===== src/rtl/mealy_stim_sched_if.sv =====
// Config/stimulus bundle for mealy_stim_sched.
// master: pin-side controller plus the Mealy FSM output (z_in); slave: the sequencer.
interface mealy_stim_sched_if #(
   parameter int unsigned PAT_W = 16,
   parameter int unsigned LEN_W = 5,
   parameter int unsigned DIV_W = 8
);
   logic             start;
   logic             abort;
   logic [PAT_W-1:0] pat;
   logic [LEN_W-1:0] len;
   logic [DIV_W-1:0] div;
   logic             z_in;
   logic             x_out;
   logic             step;
   logic             fsm_clr;
   logic             busy;
   logic             done;
   logic [LEN_W-1:0] z_count;
   logic [PAT_W-1:0] z_cap;

   modport master (
      output start, abort, pat, len, div, z_in,
      input  x_out, step, fsm_clr, busy, done, z_count, z_cap
   );

   modport slave (
      input  start, abort, pat, len, div, z_in,
      output x_out, step, fsm_clr, busy, done, z_count, z_cap
   );
endinterface


===== src/rtl/mealy_stim_sched.sv =====
// Serial stimulus sequencer for the single-input Mealy FSM: clears the FSM, plays a latched
// pattern LSB-first with one step strobe per bit, and counts Mealy output hits.
// Optional per-bit z history: define MEALY_SCHED_CAPTURE_EN to build the z_cap flops.
module mealy_stim_sched #(
   parameter int unsigned PAT_W = 16,
   parameter int unsigned LEN_W = 5,
   parameter int unsigned DIV_W = 8
) (
   input logic               clk,
   input logic               rst,
   mealy_stim_sched_if.slave bus
);

   typedef enum logic [1:0] {StIdle, StClr, StSend, StDone} state_e;

   state_e           state_q, state_d;
   logic [PAT_W-1:0] shift_q, shift_d;
   logic [LEN_W-1:0] len_q, len_d;
   logic [DIV_W-1:0] div_q, div_d;
   logic [DIV_W-1:0] timer_q, timer_d;
   logic [LEN_W-1:0] bits_left_q, bits_left_d;
   logic [LEN_W-1:0] z_count_q, z_count_d;

   logic             accept;
   logic             step_fire;
   logic             x_out;
   logic             fsm_clr;
   logic             busy;
   logic             done;
   logic [LEN_W-1:0] len_clamped;

   // Requests longer than the pattern register are cut to PAT_W bits.
   assign len_clamped = (bus.len > LEN_W'(PAT_W)) ? LEN_W'(PAT_W) : bus.len;

   // State and datapath registers.
   always_ff @(posedge clk) begin
      if (rst) begin
         state_q     <= StIdle;
         shift_q     <= '0;
         len_q       <= '0;
         div_q       <= '0;
         timer_q     <= '0;
         bits_left_q <= '0;
         z_count_q   <= '0;
      end else begin
         state_q     <= state_d;
         shift_q     <= shift_d;
         len_q       <= len_d;
         div_q       <= div_d;
         timer_q     <= timer_d;
         bits_left_q <= bits_left_d;
         z_count_q   <= z_count_d;
      end
   end

   // Next-state and Mealy-style outputs; step is suppressed in an abort cycle.
   always_comb begin
      state_d     = state_q;
      shift_d     = shift_q;
      len_d       = len_q;
      div_d       = div_q;
      timer_d     = timer_q;
      bits_left_d = bits_left_q;
      z_count_d   = z_count_q;
      accept      = 1'b0;
      step_fire   = 1'b0;
      x_out       = 1'b0;
      fsm_clr     = 1'b0;
      busy        = 1'b0;
      done        = 1'b0;

      unique case (state_q)
         StIdle: begin
            // start wins over abort here; abort only matters once busy.
            if (bus.start) begin
               accept    = 1'b1;
               shift_d   = bus.pat;
               len_d     = len_clamped;
               div_d     = bus.div;
               z_count_d = '0;
               state_d   = StClr;
            end
         end
         StClr: begin
            busy        = 1'b1;
            fsm_clr     = 1'b1;
            timer_d     = div_q;
            bits_left_d = len_q;
            if (bus.abort) begin
               state_d = StIdle;
            end else if (len_q == '0) begin
               state_d = StDone;
            end else begin
               state_d = StSend;
            end
         end
         StSend: begin
            busy  = 1'b1;
            x_out = shift_q[0];
            if (bus.abort) begin
               state_d = StIdle;
            end else if (timer_q == '0) begin
               step_fire = 1'b1;
               if (bus.z_in) begin
                  z_count_d = z_count_q + LEN_W'(1);
               end
               // Shift and reload land on the edge closing the step cycle, so the next bit
               // is presented from the following cycle for a full div+1 window.
               shift_d     = shift_q >> 1;
               bits_left_d = bits_left_q - LEN_W'(1);
               timer_d     = div_q;
               if (bits_left_q == LEN_W'(1)) begin
                  state_d = StDone;
               end
            end else begin
               timer_d = timer_q - DIV_W'(1);
            end
         end
         StDone: begin
            done    = 1'b1;
            state_d = StIdle;
         end
         default: begin
            state_d = StIdle;
         end
      endcase
   end

   assign bus.x_out   = x_out;
   assign bus.step    = step_fire;
   assign bus.fsm_clr = fsm_clr;
   assign bus.busy    = busy;
   assign bus.done    = done;
   assign bus.z_count = z_count_q;

`ifdef MEALY_SCHED_CAPTURE_EN
   logic [PAT_W-1:0] cap_q, cap_d;
   logic [LEN_W-1:0] bit_idx;

   // Index of the bit currently on x_out.
   assign bit_idx = len_q - bits_left_q;

   // Record z_in at each step into the slot of the bit just sent.
   always_comb begin
      cap_d = cap_q;
      if (accept) begin
         cap_d = '0;
      end else if (step_fire) begin
         for (int unsigned i = 0; i < PAT_W; i++) begin
            if (LEN_W'(i) == bit_idx) begin
               cap_d[i] = bus.z_in;
            end
         end
      end
   end

   // Capture history register.
   always_ff @(posedge clk) begin
      if (rst) begin
         cap_q <= '0;
      end else begin
         cap_q <= cap_d;
      end
   end

   assign bus.z_cap = cap_q;
`else
   assign bus.z_cap = '0;
`endif

endmodule


===== src/flat_wrapper.sv =====
// flat-port wrapper written by rule: the top's interface ports become plain ports
module mealy_stim_sched_flat 
#(
   parameter int unsigned PAT_W = 16,
   parameter int unsigned LEN_W = 5,
   parameter int unsigned DIV_W = 8
)
  (clk, rst, bus_start, bus_abort, bus_pat, bus_len, bus_div, bus_z_in, bus_x_out, bus_step, bus_fsm_clr, bus_busy, bus_done, bus_z_count, bus_z_cap);
  mealy_stim_sched_if #(.PAT_W(PAT_W), .LEN_W(LEN_W), .DIV_W(DIV_W)) bus_i ();
  input logic clk;
  input logic rst;
  input wire logic [$bits(bus_i.start)-1:0] bus_start;
  input wire logic [$bits(bus_i.abort)-1:0] bus_abort;
  input wire logic [$bits(bus_i.pat)-1:0] bus_pat;
  input wire logic [$bits(bus_i.len)-1:0] bus_len;
  input wire logic [$bits(bus_i.div)-1:0] bus_div;
  input wire logic [$bits(bus_i.z_in)-1:0] bus_z_in;
  output wire logic [$bits(bus_i.x_out)-1:0] bus_x_out;
  output wire logic [$bits(bus_i.step)-1:0] bus_step;
  output wire logic [$bits(bus_i.fsm_clr)-1:0] bus_fsm_clr;
  output wire logic [$bits(bus_i.busy)-1:0] bus_busy;
  output wire logic [$bits(bus_i.done)-1:0] bus_done;
  output wire logic [$bits(bus_i.z_count)-1:0] bus_z_count;
  output wire logic [$bits(bus_i.z_cap)-1:0] bus_z_cap;
  assign bus_i.start = bus_start;
  assign bus_i.abort = bus_abort;
  assign bus_i.pat = bus_pat;
  assign bus_i.len = bus_len;
  assign bus_i.div = bus_div;
  assign bus_i.z_in = bus_z_in;
  assign bus_x_out = bus_i.x_out;
  assign bus_step = bus_i.step;
  assign bus_fsm_clr = bus_i.fsm_clr;
  assign bus_busy = bus_i.busy;
  assign bus_done = bus_i.done;
  assign bus_z_count = bus_i.z_count;
  assign bus_z_cap = bus_i.z_cap;
  mealy_stim_sched #(.PAT_W(PAT_W), .LEN_W(LEN_W), .DIV_W(DIV_W)) u_core (.clk(clk), .rst(rst), .bus(bus_i));
endmodule

===== config.mk =====
export PLATFORM = ihp-sg13g2
export DESIGN_NAME = mealy_stim_sched_flat
export DESIGN_NICKNAME = d
export VERILOG_FILES = /design/src/rtl/mealy_stim_sched_if.sv /design/src/rtl/mealy_stim_sched.sv /design/src/flat_wrapper.sv
export SDC_FILE = /design/constraint.sdc
export NUM_CORES = 1
export LEC_CHECK = 0
export BUFFER_PORTS_ARGS = -buffer_cell sg13g2_buf_1
export CAP_MARGIN = 20
export CORE_MARGIN = 22
export CORE_UTILIZATION = 61
export DETAILED_ROUTE_END_ITERATION = 12
export PLACE_DENSITY = 0.95
export SYNTH_ARGS = -nofsm -noshare
export SYNTH_HDL_FRONTEND = slang
export SYNTH_SLANG_ARGS = --single-unit

===== constraint.sdc =====
create_clock -name clk -period 2.5 [get_ports clk]
set_input_delay 0.5 -clock clk [delete_from_list [all_inputs] [get_ports clk]]
set_output_delay 0.5 -clock clk [all_outputs]
set_load 0.02 [all_outputs]

==> results of run 1 <==
where the power goes:
part           switching [W]  internal, W
logic               0.000120    0.0000704
registers          0.0000213      0.00111
clock network       0.000181     0.000141
total               0.000322      0.00132
worst max-delay path by stage:
stage | to | slack, ps | depth (start not counted)
3_5_place_dp | u_core.shift_q[12]$_SDFFE_PP0P_ | 820 | 7
6_report | bus_x_out | 720 | 4
2_1_floorplan | bus_step | 960 | 2
4_1_cts | bus_x_out | 720 | 4
5_1_grt | u_core.shift_q[12]$_SDFFE_PP0P_ | 610 | 7
3_3_place_gp | u_core.shift_q[13]$_SDFFE_PP0P_ | 930 | 7
metrics by stage:
step / instances / setup slack, ps / util
final: 465 / 722 / 0.730
after floorplan: 416 / 959 / -
after CTS: 465 / 718 / 0.730
after detailed placement: 449 / 818 / 0.710
after global placement: 449 / 932 / 0.710
after global routing: 465 / 609 / 0.730
cell families (layout without fill, tap and decap cells):
logic type	count (synthesis)	count (layout)
flops	49	49
buf+inv	52	101
simple gates	147	147
compound gates	85	85
mux	18	18
other cells	2	65
worst max-delay path, cell delays in order, from the launching register on:
cell	delay, ps
dfrbpq_1	260
buf_1	170
nor2b_1	320
and2_1	170
buf_1	130
state kept, by name, indices dropped and copies added, names as in the netlist:
| signal | cells |
|---|---|
| u_core.bus.z_count | 5 |
| u_core.timer_q | 8 |
| u_core.state_q | 2 |
| u_core.div_q | 8 |
| u_core.bits_left_q | 5 |
| u_core.len_q | 5 |
| u_core.shift_q | 16 |
cell usage after synthesis, drive strengths merged:
cell,number
nor2,11
nand3,7
o21ai,19
a22oi,5
nand2,34
and2,7
dfrbpq,49
nand4,10
tielo,1
nand2b,8
nor4,8
nand3b,4
or2,7
or4,2
mux2,18
inv,12
buf,40
a21oi,45
nor3,44
tiehi,1
a21o,8
and3,2
a221oi,8
nor2b,3
layout make-up:
type | count | area (um^2)
Sequential cell | 49 | 2400
Timing Repair Buffer | 73 | 530
Tie cell | 65 | 472
Multi-Input combinational cell | 250 | 2530
Inverter | 12 | 65.3
Fill cell | 406 | 2280
Clock inverter | 7 | 38.1
Clock buffer | 9 | 131
metal layers:
layer,GRT usage,vias to the layer above
Metal5,0,-
Metal4,0.00147,3
Metal3,0.124,103
Metal2,0.198,1238
Metal1,-,1440
==> results.sh, run 1 <==
export IMPL_totalWireLength_um=10800
export IMPL_nWellTaps=0
export IMPL_initial_utilization=0.629
export IMPL_die_x_um=137
export IMPL_hold_ws_ps=290
export IMPL_yosysWarnings=1
export IMPL_layout_common_cells="73 x buf_1, 49 x dfrbpq_1, 49 x tiehi, 44 x a21oi_1, 44 x nor3_1"
export IMPL_drive_gt1_frac=0.0323
export IMPL_diodes=0
export IMPL_metal4_length_um=593
export IMPL_first_global_vias=2850
export IMPL_die_y_um=137
export IMPL_yosysTopAreaCell="dfrbpq_1"
export IMPL_place_congestion=0.523
export IMPL_core_area_um2=8450
export IMPL_hold_viol=0
export IMPL_first_pass_iters=5
export IMPL_pwr_density_cell_nw_per_um2=267
export IMPL_dr_total_vias=2784
export IMPL_arrival_ps=1280
export IMPL_hp_class="flop to flop"
export IMPL_fp_dieArea_um2=18900
export IMPL_overflow=0
export IMPL_ir_drop_uv=3330
export IMPL_total_power_w=0.00165
export IMPL_cts_tree="done"
export IMPL_cp_start_kind="flop"
export IMPL_ys_seq_elements=49
export IMPL_cts_buffers=9
export IMPL_area_growth_pct=16.0
export IMPL_drv_fanout=0
export IMPL_clockBufferDepth=2
export IMPL_top_layer="Metal5"
export IMPL_setup_viol=0
export IMPL_avgViaCountPerCell=5.99
export IMPL_timing_critical_path_from="u_core.state_q[1]$_SDFFE_PP0P_"
export IMPL_yosys_area_share_xor_xnor=0
export IMPL_ctsResizeCount=0
export IMPL_num_rows=24
export IMPL_post_cts_setup_buffer_count=0
export IMPL_synthSimpleGateAreaFrac=0.253
export IMPL_r2r_start="u_core.state_q[1]$_SDFFE_PP0P_"
export IMPL_cts_hold_buffers=0
export IMPL_ys_seq_area_frac=0.452
export IMPL_layout_min_cycle_time_ps=1780
export IMPL_cp_max_fo=8
export IMPL_layout_commonest_cell="buf_1"
export IMPL_grt_max_degree=9
export IMPL_synth_area_leaders="dfrbpq_1 45%, a21oi_1 7.5%, nor3_1 7.5%"
export IMPL_dpl_hpwl_um=8540
export IMPL_final_area_um2=6170
export IMPL_holdPathStages=2
export IMPL_track_usage=0.0787
export IMPL_netlist_instances=353
export IMPL_clkTransAtPathRegs_ps=50
export IMPL_rsz0062_at_grt="false"
export IMPL_dpl_cell_area_um2=6000
export IMPL_grt_pass1_wl_um=17200
export IMPL_synth_compound_area_frac=0.161
export IMPL_r2r_cells=7
export IMPL_drcViolationCount=0
export IMPL_end_kind="primary output"
export IMPL_synth_comb_area_leader="simple AND/OR/NAND/NOR gates"
export IMPL_cts_root_buf="buf_4"
export IMPL_drt_metal2_wl_um=5350
export IMPL_syn_area_per_cell_um2=15.1
export IMPL_wl_metal3_um=4800
export IMPL_critPathKind="flop to primary output"
export IMPL_wl_per_cell_um=23.2
export IMPL_antenna_found_initial=0
export IMPL_max_freq_mhz=562
export IMPL_crit_required_ps=2000
export IMPL_clock_skew_ps=6.70
export IMPL_slew_headroom=0.836
export IMPL_fin_crit_sh=0.711
export IMPL_ioPinCount=60
export IMPL_fin_setup_tns_ps=0
export IMPL_clock_latency_ps=230
export IMPL_outcome="complete, no violations"
export IMPL_drtIter0Drc=224
export IMPL_p_leak_nw=168
export IMPL_port_buffers=43
export IMPL_hold_end="u_core.shift_q[2]$_SDFFE_PP0P_"
export IMPL_h_tree_depth=3
export IMPL_drv_cap=0
export IMPL_synth_area_um2=5310
export IMPL_reg2reg_to="u_core.shift_q[12]$_SDFFE_PP0P_"
export IMPL_fin_nets=494
export IMPL_synthMuxAreaShare=0.0615
export IMPL_regToRegSetupSlack_ps=750
export IMPL_hold_start="u_core.shift_q[2]$_SDFFE_PP0P_"
export IMPL_tightest_slew_ps=411
export IMPL_yosys_cell_types_count=28
export IMPL_drv_slew=0
export IMPL_clock_sinks=49
export IMPL_synth_top_area_frac=0.452
export IMPL_ant_nets=0
(Power assumes the default switching activity.)
==> run 2: changes to the inputs <==
Settings changed: CORE_UTILIZATION 61 to 56, PLACE_DENSITY 0.95 to 0.88.
Clock period 2.5 ns to 1.8 ns, I/O delays scaled along.
==> run 2 against run 1 <==
Global-route usage decreased by 0.085 points. Power increased by 39%. Die area increased by 6.0%. Combinational power increased by 42%. Utilization decreased by 5.1 points. Sequential power increased by 39%. Final area increased by 0.82%. Highest routed layer is now Metal4.
==> results.sh, run 2 (synthesized netlist as in run 1, its figures left out) <==
export IMPL_outcome="complete, no violations"
export IMPL_critPathKind="flop to primary output"
export IMPL_layout_min_cycle_time_ps=1600
export IMPL_dp_cells=456
export IMPL_ant_nets=0
export IMPL_hp_class="flop to flop"
export IMPL_die_y_um=141
export IMPL_antenna_found_initial=0
export IMPL_wl_metal3_um=5010
export IMPL_diodes=0
export IMPL_end_kind="primary output"
export IMPL_dr_total_vias=2765
export IMPL_drv_fanout=0
export IMPL_area_growth_pct=17.0
export IMPL_fin_crit_sh=0.891
export IMPL_cts_buffers=9
export IMPL_largestRegisters="u_core.shift_q x16, u_core.div_q x8, u_core.timer_q x8"
export IMPL_place_congestion=0.522
export IMPL_drv_cap=0
export IMPL_h_tree_depth=3
export IMPL_core_area_um2=9160
export IMPL_initial_utilization=0.580
export IMPL_cp_max_fo=8
export IMPL_grt_pass1_wl_um=17800
export IMPL_grt_max_degree=9
export IMPL_tightest_slew_ps=289
export IMPL_fp_dieArea_um2=20000
export IMPL_clock_skew_ps=6.25
export IMPL_fin_setup_tns_ps=0
export IMPL_cp_start_kind="flop"
export IMPL_wl_per_cell_um=23.4
export IMPL_clock_latency_ps=230
export IMPL_post_route_util=0.678
export IMPL_hold_ws_ps=290
export IMPL_fin_nets=501
export IMPL_drtIter0Drc=181
export IMPL_layout_common_cells="80 x buf_1, 49 x dfrbpq_1, 49 x tiehi, 44 x a21oi_1, 44 x nor3_1"
export IMPL_drv_slew=0
export IMPL_top_layer="Metal4"
export IMPL_ctsResizeCount=0
export IMPL_drcViolationCount=0
export IMPL_pwr_density_cell_nw_per_um2=367
export IMPL_rsz0062_at_grt="false"
export IMPL_track_usage=0.0778
export IMPL_ioPinCount=60
export IMPL_overflow=0
export IMPL_ir_drop_uv=5700
export IMPL_cts_hold_buffers=0
export IMPL_top_register="u_core.shift_q"
export IMPL_post_cts_setup_buffer_count=0
export IMPL_nWellTaps=0
export IMPL_drt_metal2_wl_um=5640
export IMPL_die_x_um=141
export IMPL_drive_gt1_frac=0.0318
export IMPL_cts_root_buf="buf_4"
export IMPL_avgViaCountPerCell=5.86
export IMPL_dpl_hpwl_um=8890
export IMPL_first_pass_iters=4
export IMPL_holdPathStages=2
export IMPL_largest_reg_flops=16
export IMPL_fin_cells=472
export IMPL_clockBufferDepth=2
export IMPL_totalWireLength_um=11000
export IMPL_clkTransAtPathRegs_ps=50
export IMPL_first_global_vias=2897
export IMPL_crit_required_ps=1440
export IMPL_slew_headroom=0.885
export IMPL_arrival_ps=1240
export IMPL_layout_commonest_cell="buf_1"
export IMPL_hold_viol=0
export IMPL_metal4_length_um=388
export IMPL_setup_viol=0
export IMPL_port_buffers=43
export IMPL_cts_tree="done"
export IMPL_r2r_cells=6
export IMPL_clock_sinks=49
export IMPL_num_rows=25
export IMPL_p_leak_nw=204
export IMPL_max_freq_mhz=623
==> run 2: cell count changes in the layout (fill, tap and decap cells not counted) <==
cell   change
buf_1      +7
==> run 2: final cells by class <==
class | instances | area (um^2)
fillers | 481 | 2950
multi-input cells | 250 | 2530
flip-flops and latches | 49 | 2400
repair buffers | 80 | 581
tie cells | 65 | 472
clock buffers | 9 | 131
inverters | 12 | 65.3
clock inverters | 7 | 38.1
==> run 2: metal layers <==
layer / track usage / vias up
Metal1: - / 1446
Metal2: 0.192 / 1246
Metal3: 0.126 / 73
Metal4: 0.00165 / 0
Metal5: 0 / -
==> run 2: through the flow <==
stage / instance area, um^2 / worst slack [ps] / power (W)
6_report: 6220 / 196 / 0.00228
5_1_grt: 6220 / 83.5 / 0.00237
4_1_cts: 6220 / 202 / 0.00229
3_5_place_dp: 6050 / 354 / 0.00186
3_3_place_gp: 6050 / 393 / 0.00184
2_1_floorplan: 5770 / 507 / 0.00178
==> run 2: power breakdown <==
| group | internal, W | total, W | switching (W) |
|---|---|---|---|
| sequential | 0.00154 | 0.00157 | 0.0000295 |
| combinational | 0.0000999 | 0.000270 | 0.000170 |
| clock | 0.000196 | 0.000439 | 0.000243 |
==> run 2: final timing paths <==
kind | from | endpoint | slack, ps
max reg2reg | u_core.timer_q[0]$_SDFFE_PP0P_ | u_core.shift_q[8]$_SDFFE_PP0P_ | 370
min reg2reg | u_core.shift_q[10]$_SDFFE_PP0P_ | u_core.shift_q[10]$_SDFFE_PP0P_ | 290
min | u_core.shift_q[10]$_SDFFE_PP0P_ | u_core.shift_q[10]$_SDFFE_PP0P_ | 290
max | u_core.state_q[0]$_SDFFE_PP0P_ | bus_fsm_clr | 200
==> run 2: worst max-delay path, stage by stage, from the launching register on <==
cell	delay (ps)
dfrbpq_1	250
buf_1	170
nand2b_1	210
inv_1	210
buf_1	170
==> run 3: changes to the inputs <==
Settings changed: CORE_ASPECT_RATIO from default to 0.9, CORE_MARGIN 22 to 20.
==> run 3 against run 2 <==
Count of clock-buffer cells in the layout unchanged. First-iteration DRC count decreased by 20%. Global-route usage grew 0.32 points. Sequential share of layout area up 0.15 points. Die area is 5.5% lower. Flip-flop and latch count did not move. Critical path type unchanged. Largest power group unchanged.
==> results.sh, run 3 (synthesized netlist as in run 1, its figures left out) <==
export IMPL_ctsResizeCount=0
export IMPL_hp_class="input port to flop"
export IMPL_arrival_ps=1300
export IMPL_ioPinCount=60
export IMPL_layout_common_cells="73 x buf_1, 49 x dfrbpq_1, 49 x tiehi, 44 x a21oi_1, 44 x nor3_1"
export IMPL_totalWireLength_um=11000
export IMPL_h_tree_depth=3
export IMPL_critPathKind="flop to primary output"
export IMPL_crit_required_ps=1440
export IMPL_largestRegisters="u_core.shift_q x16, u_core.div_q x8, u_core.timer_q x8"
export IMPL_hold_ws_ps=291
export IMPL_drtIter0Drc=145
export IMPL_drive_gt1_frac=0.0385
export IMPL_pwr_density_cell_nw_per_um2=370
export IMPL_clock_skew_ps=11.6
export IMPL_wl_per_cell_um=23.4
export IMPL_setup_viol=0
export IMPL_crit_path_cell_trace="buf_1, nand2b_1, inv_1, buf_1"
export IMPL_hold_viol=0
export IMPL_drt_metal2_wl_um=5440
export IMPL_drv_fanout=0
export IMPL_post_route_util=0.697
export IMPL_wl_metal3_um=5130
export IMPL_nFillCells=437
export IMPL_crit_top_cell="buf_1"
export IMPL_multi_input_area_um2=2530
export IMPL_end_kind="primary output"
export IMPL_die_y_um=132
export IMPL_ant_nets=0
export IMPL_place_congestion=0.506
export IMPL_max_freq_mhz=604
export IMPL_fin_nets=497
export IMPL_post_cts_setup_buffer_count=0
export IMPL_grt_max_degree=9
export IMPL_diodes=0
export IMPL_drcViolationCount=0
export IMPL_drv_cap=0
export IMPL_initial_utilization=0.598
export IMPL_clock_latency_ps=240
export IMPL_track_usage=0.0811
export IMPL_antenna_found_initial=0
export IMPL_cts_tree="done"
export IMPL_fin_crit_sh=0.920
export IMPL_cts_root_buf="buf_4"
export IMPL_clock_sinks=49
export IMPL_top_register="u_core.shift_q"
export IMPL_seqCellArea_um2=2400
export IMPL_timing_critical_path_from="u_core.state_q[0]$_SDFFE_PP0P_"
export IMPL_p_leak_nw=193
export IMPL_max_stage_delay_ps=260
export IMPL_layout_min_cycle_time_ps=1660
export IMPL_layout_commonest_cell="buf_1"
export IMPL_nWellTaps=0
export IMPL_cp_max_fo=8
export IMPL_metal4_length_um=397
export IMPL_top_layer="Metal4"
export IMPL_slew_headroom=0.829
export IMPL_clockBufferDepth=2
export IMPL_tightest_slew_ps=429
export IMPL_first_pass_iters=4
export IMPL_dpl_hpwl_um=8670
export IMPL_ir_drop_uv=2150
export IMPL_drv_slew=0
export IMPL_outcome="complete, no violations"
export IMPL_die_x_um=143
export IMPL_r2r_start="u_core.timer_q[4]$_SDFFE_PP0P_"
export IMPL_avgViaCountPerCell=5.91
export IMPL_num_rows=23
export IMPL_grt_pass1_wl_um=17300
export IMPL_rsz0062_at_grt="false"
export IMPL_area_growth_pct=16.5
export IMPL_cp_slowest_cell="nand2b_1"
export IMPL_first_global_vias=2802
export IMPL_cts_buffers=9
export IMPL_port_buffers=43
export IMPL_cp_start_kind="flop"
export IMPL_hold_start="bus_div[3]"
export IMPL_fp_dieArea_um2=18900
export IMPL_clkTransAtPathRegs_ps=60
export IMPL_overflow=0
export IMPL_largest_reg_flops=16
export IMPL_dr_total_vias=2768
export IMPL_fin_setup_tns_ps=0
export IMPL_core_area_um2=8890
export IMPL_cts_hold_buffers=0
[run 3: cell count changes in the layout (fill, tap and decap cells not counted), sizes merged]
| cell | previous run | this run |
|---|---|---|
| buf | 89 | 85 |
[run 3: final timing paths]
path,to,cells past startpoint,slack [ps]
min reg2reg,u_core.shift_q[7]$_SDFFE_PP0P_,2,290
max reg2reg,u_core.bus.z_count[1]$_SDFFE_PP0P_,5,220
min,u_core.div_q[3]$_SDFFE_PP0P_,3,290
max,bus_fsm_clr,4,140
[run 3: cell type report]
class / instances / share of cell area
Sequential cell: 49 / 0.388
Clock inverter: 7 / 0.00615
Tie cell: 65 / 0.0762
Clock buffer: 9 / 0.0211
Multi-Input combinational cell: 250 / 0.408
Timing Repair Buffer: 76 / 0.0900
Inverter: 12 / 0.0105
[run 3: worst max-delay path: cells and delay by family (launching register included)]
family / cells / cell delay, ps
flops: 1 / 220
buf+inv: 3 / 570
simple gates: 1 / 260
[run 3: metal layers]
layer / up-vias / track usage
Metal1: 1441 / -
Metal2: 1235 / 0.194
Metal3: 92 / 0.136
Metal4: 0 / 0.000974
Metal5: - / 0
[run 3: through the flow]
step                      instance area [um^2]  setup slack [ps]  instances  total power, W
after floorplan                           5770               507        416         0.00178
after global placement                    6020               345        452         0.00184
after detailed placement                  6020               281        452         0.00185
after CTS                                 6190               154        468         0.00229
after global routing                      6190              57.5        468         0.00237
final                                     6190               143        468         0.00229
[run 3: report_power, final]
group	switching [W]	internal (W)
registers	0.0000295	0.00154
clock network	0.000254	0.000196
logic	0.000167	0.0000991
total	0.000450	0.00184
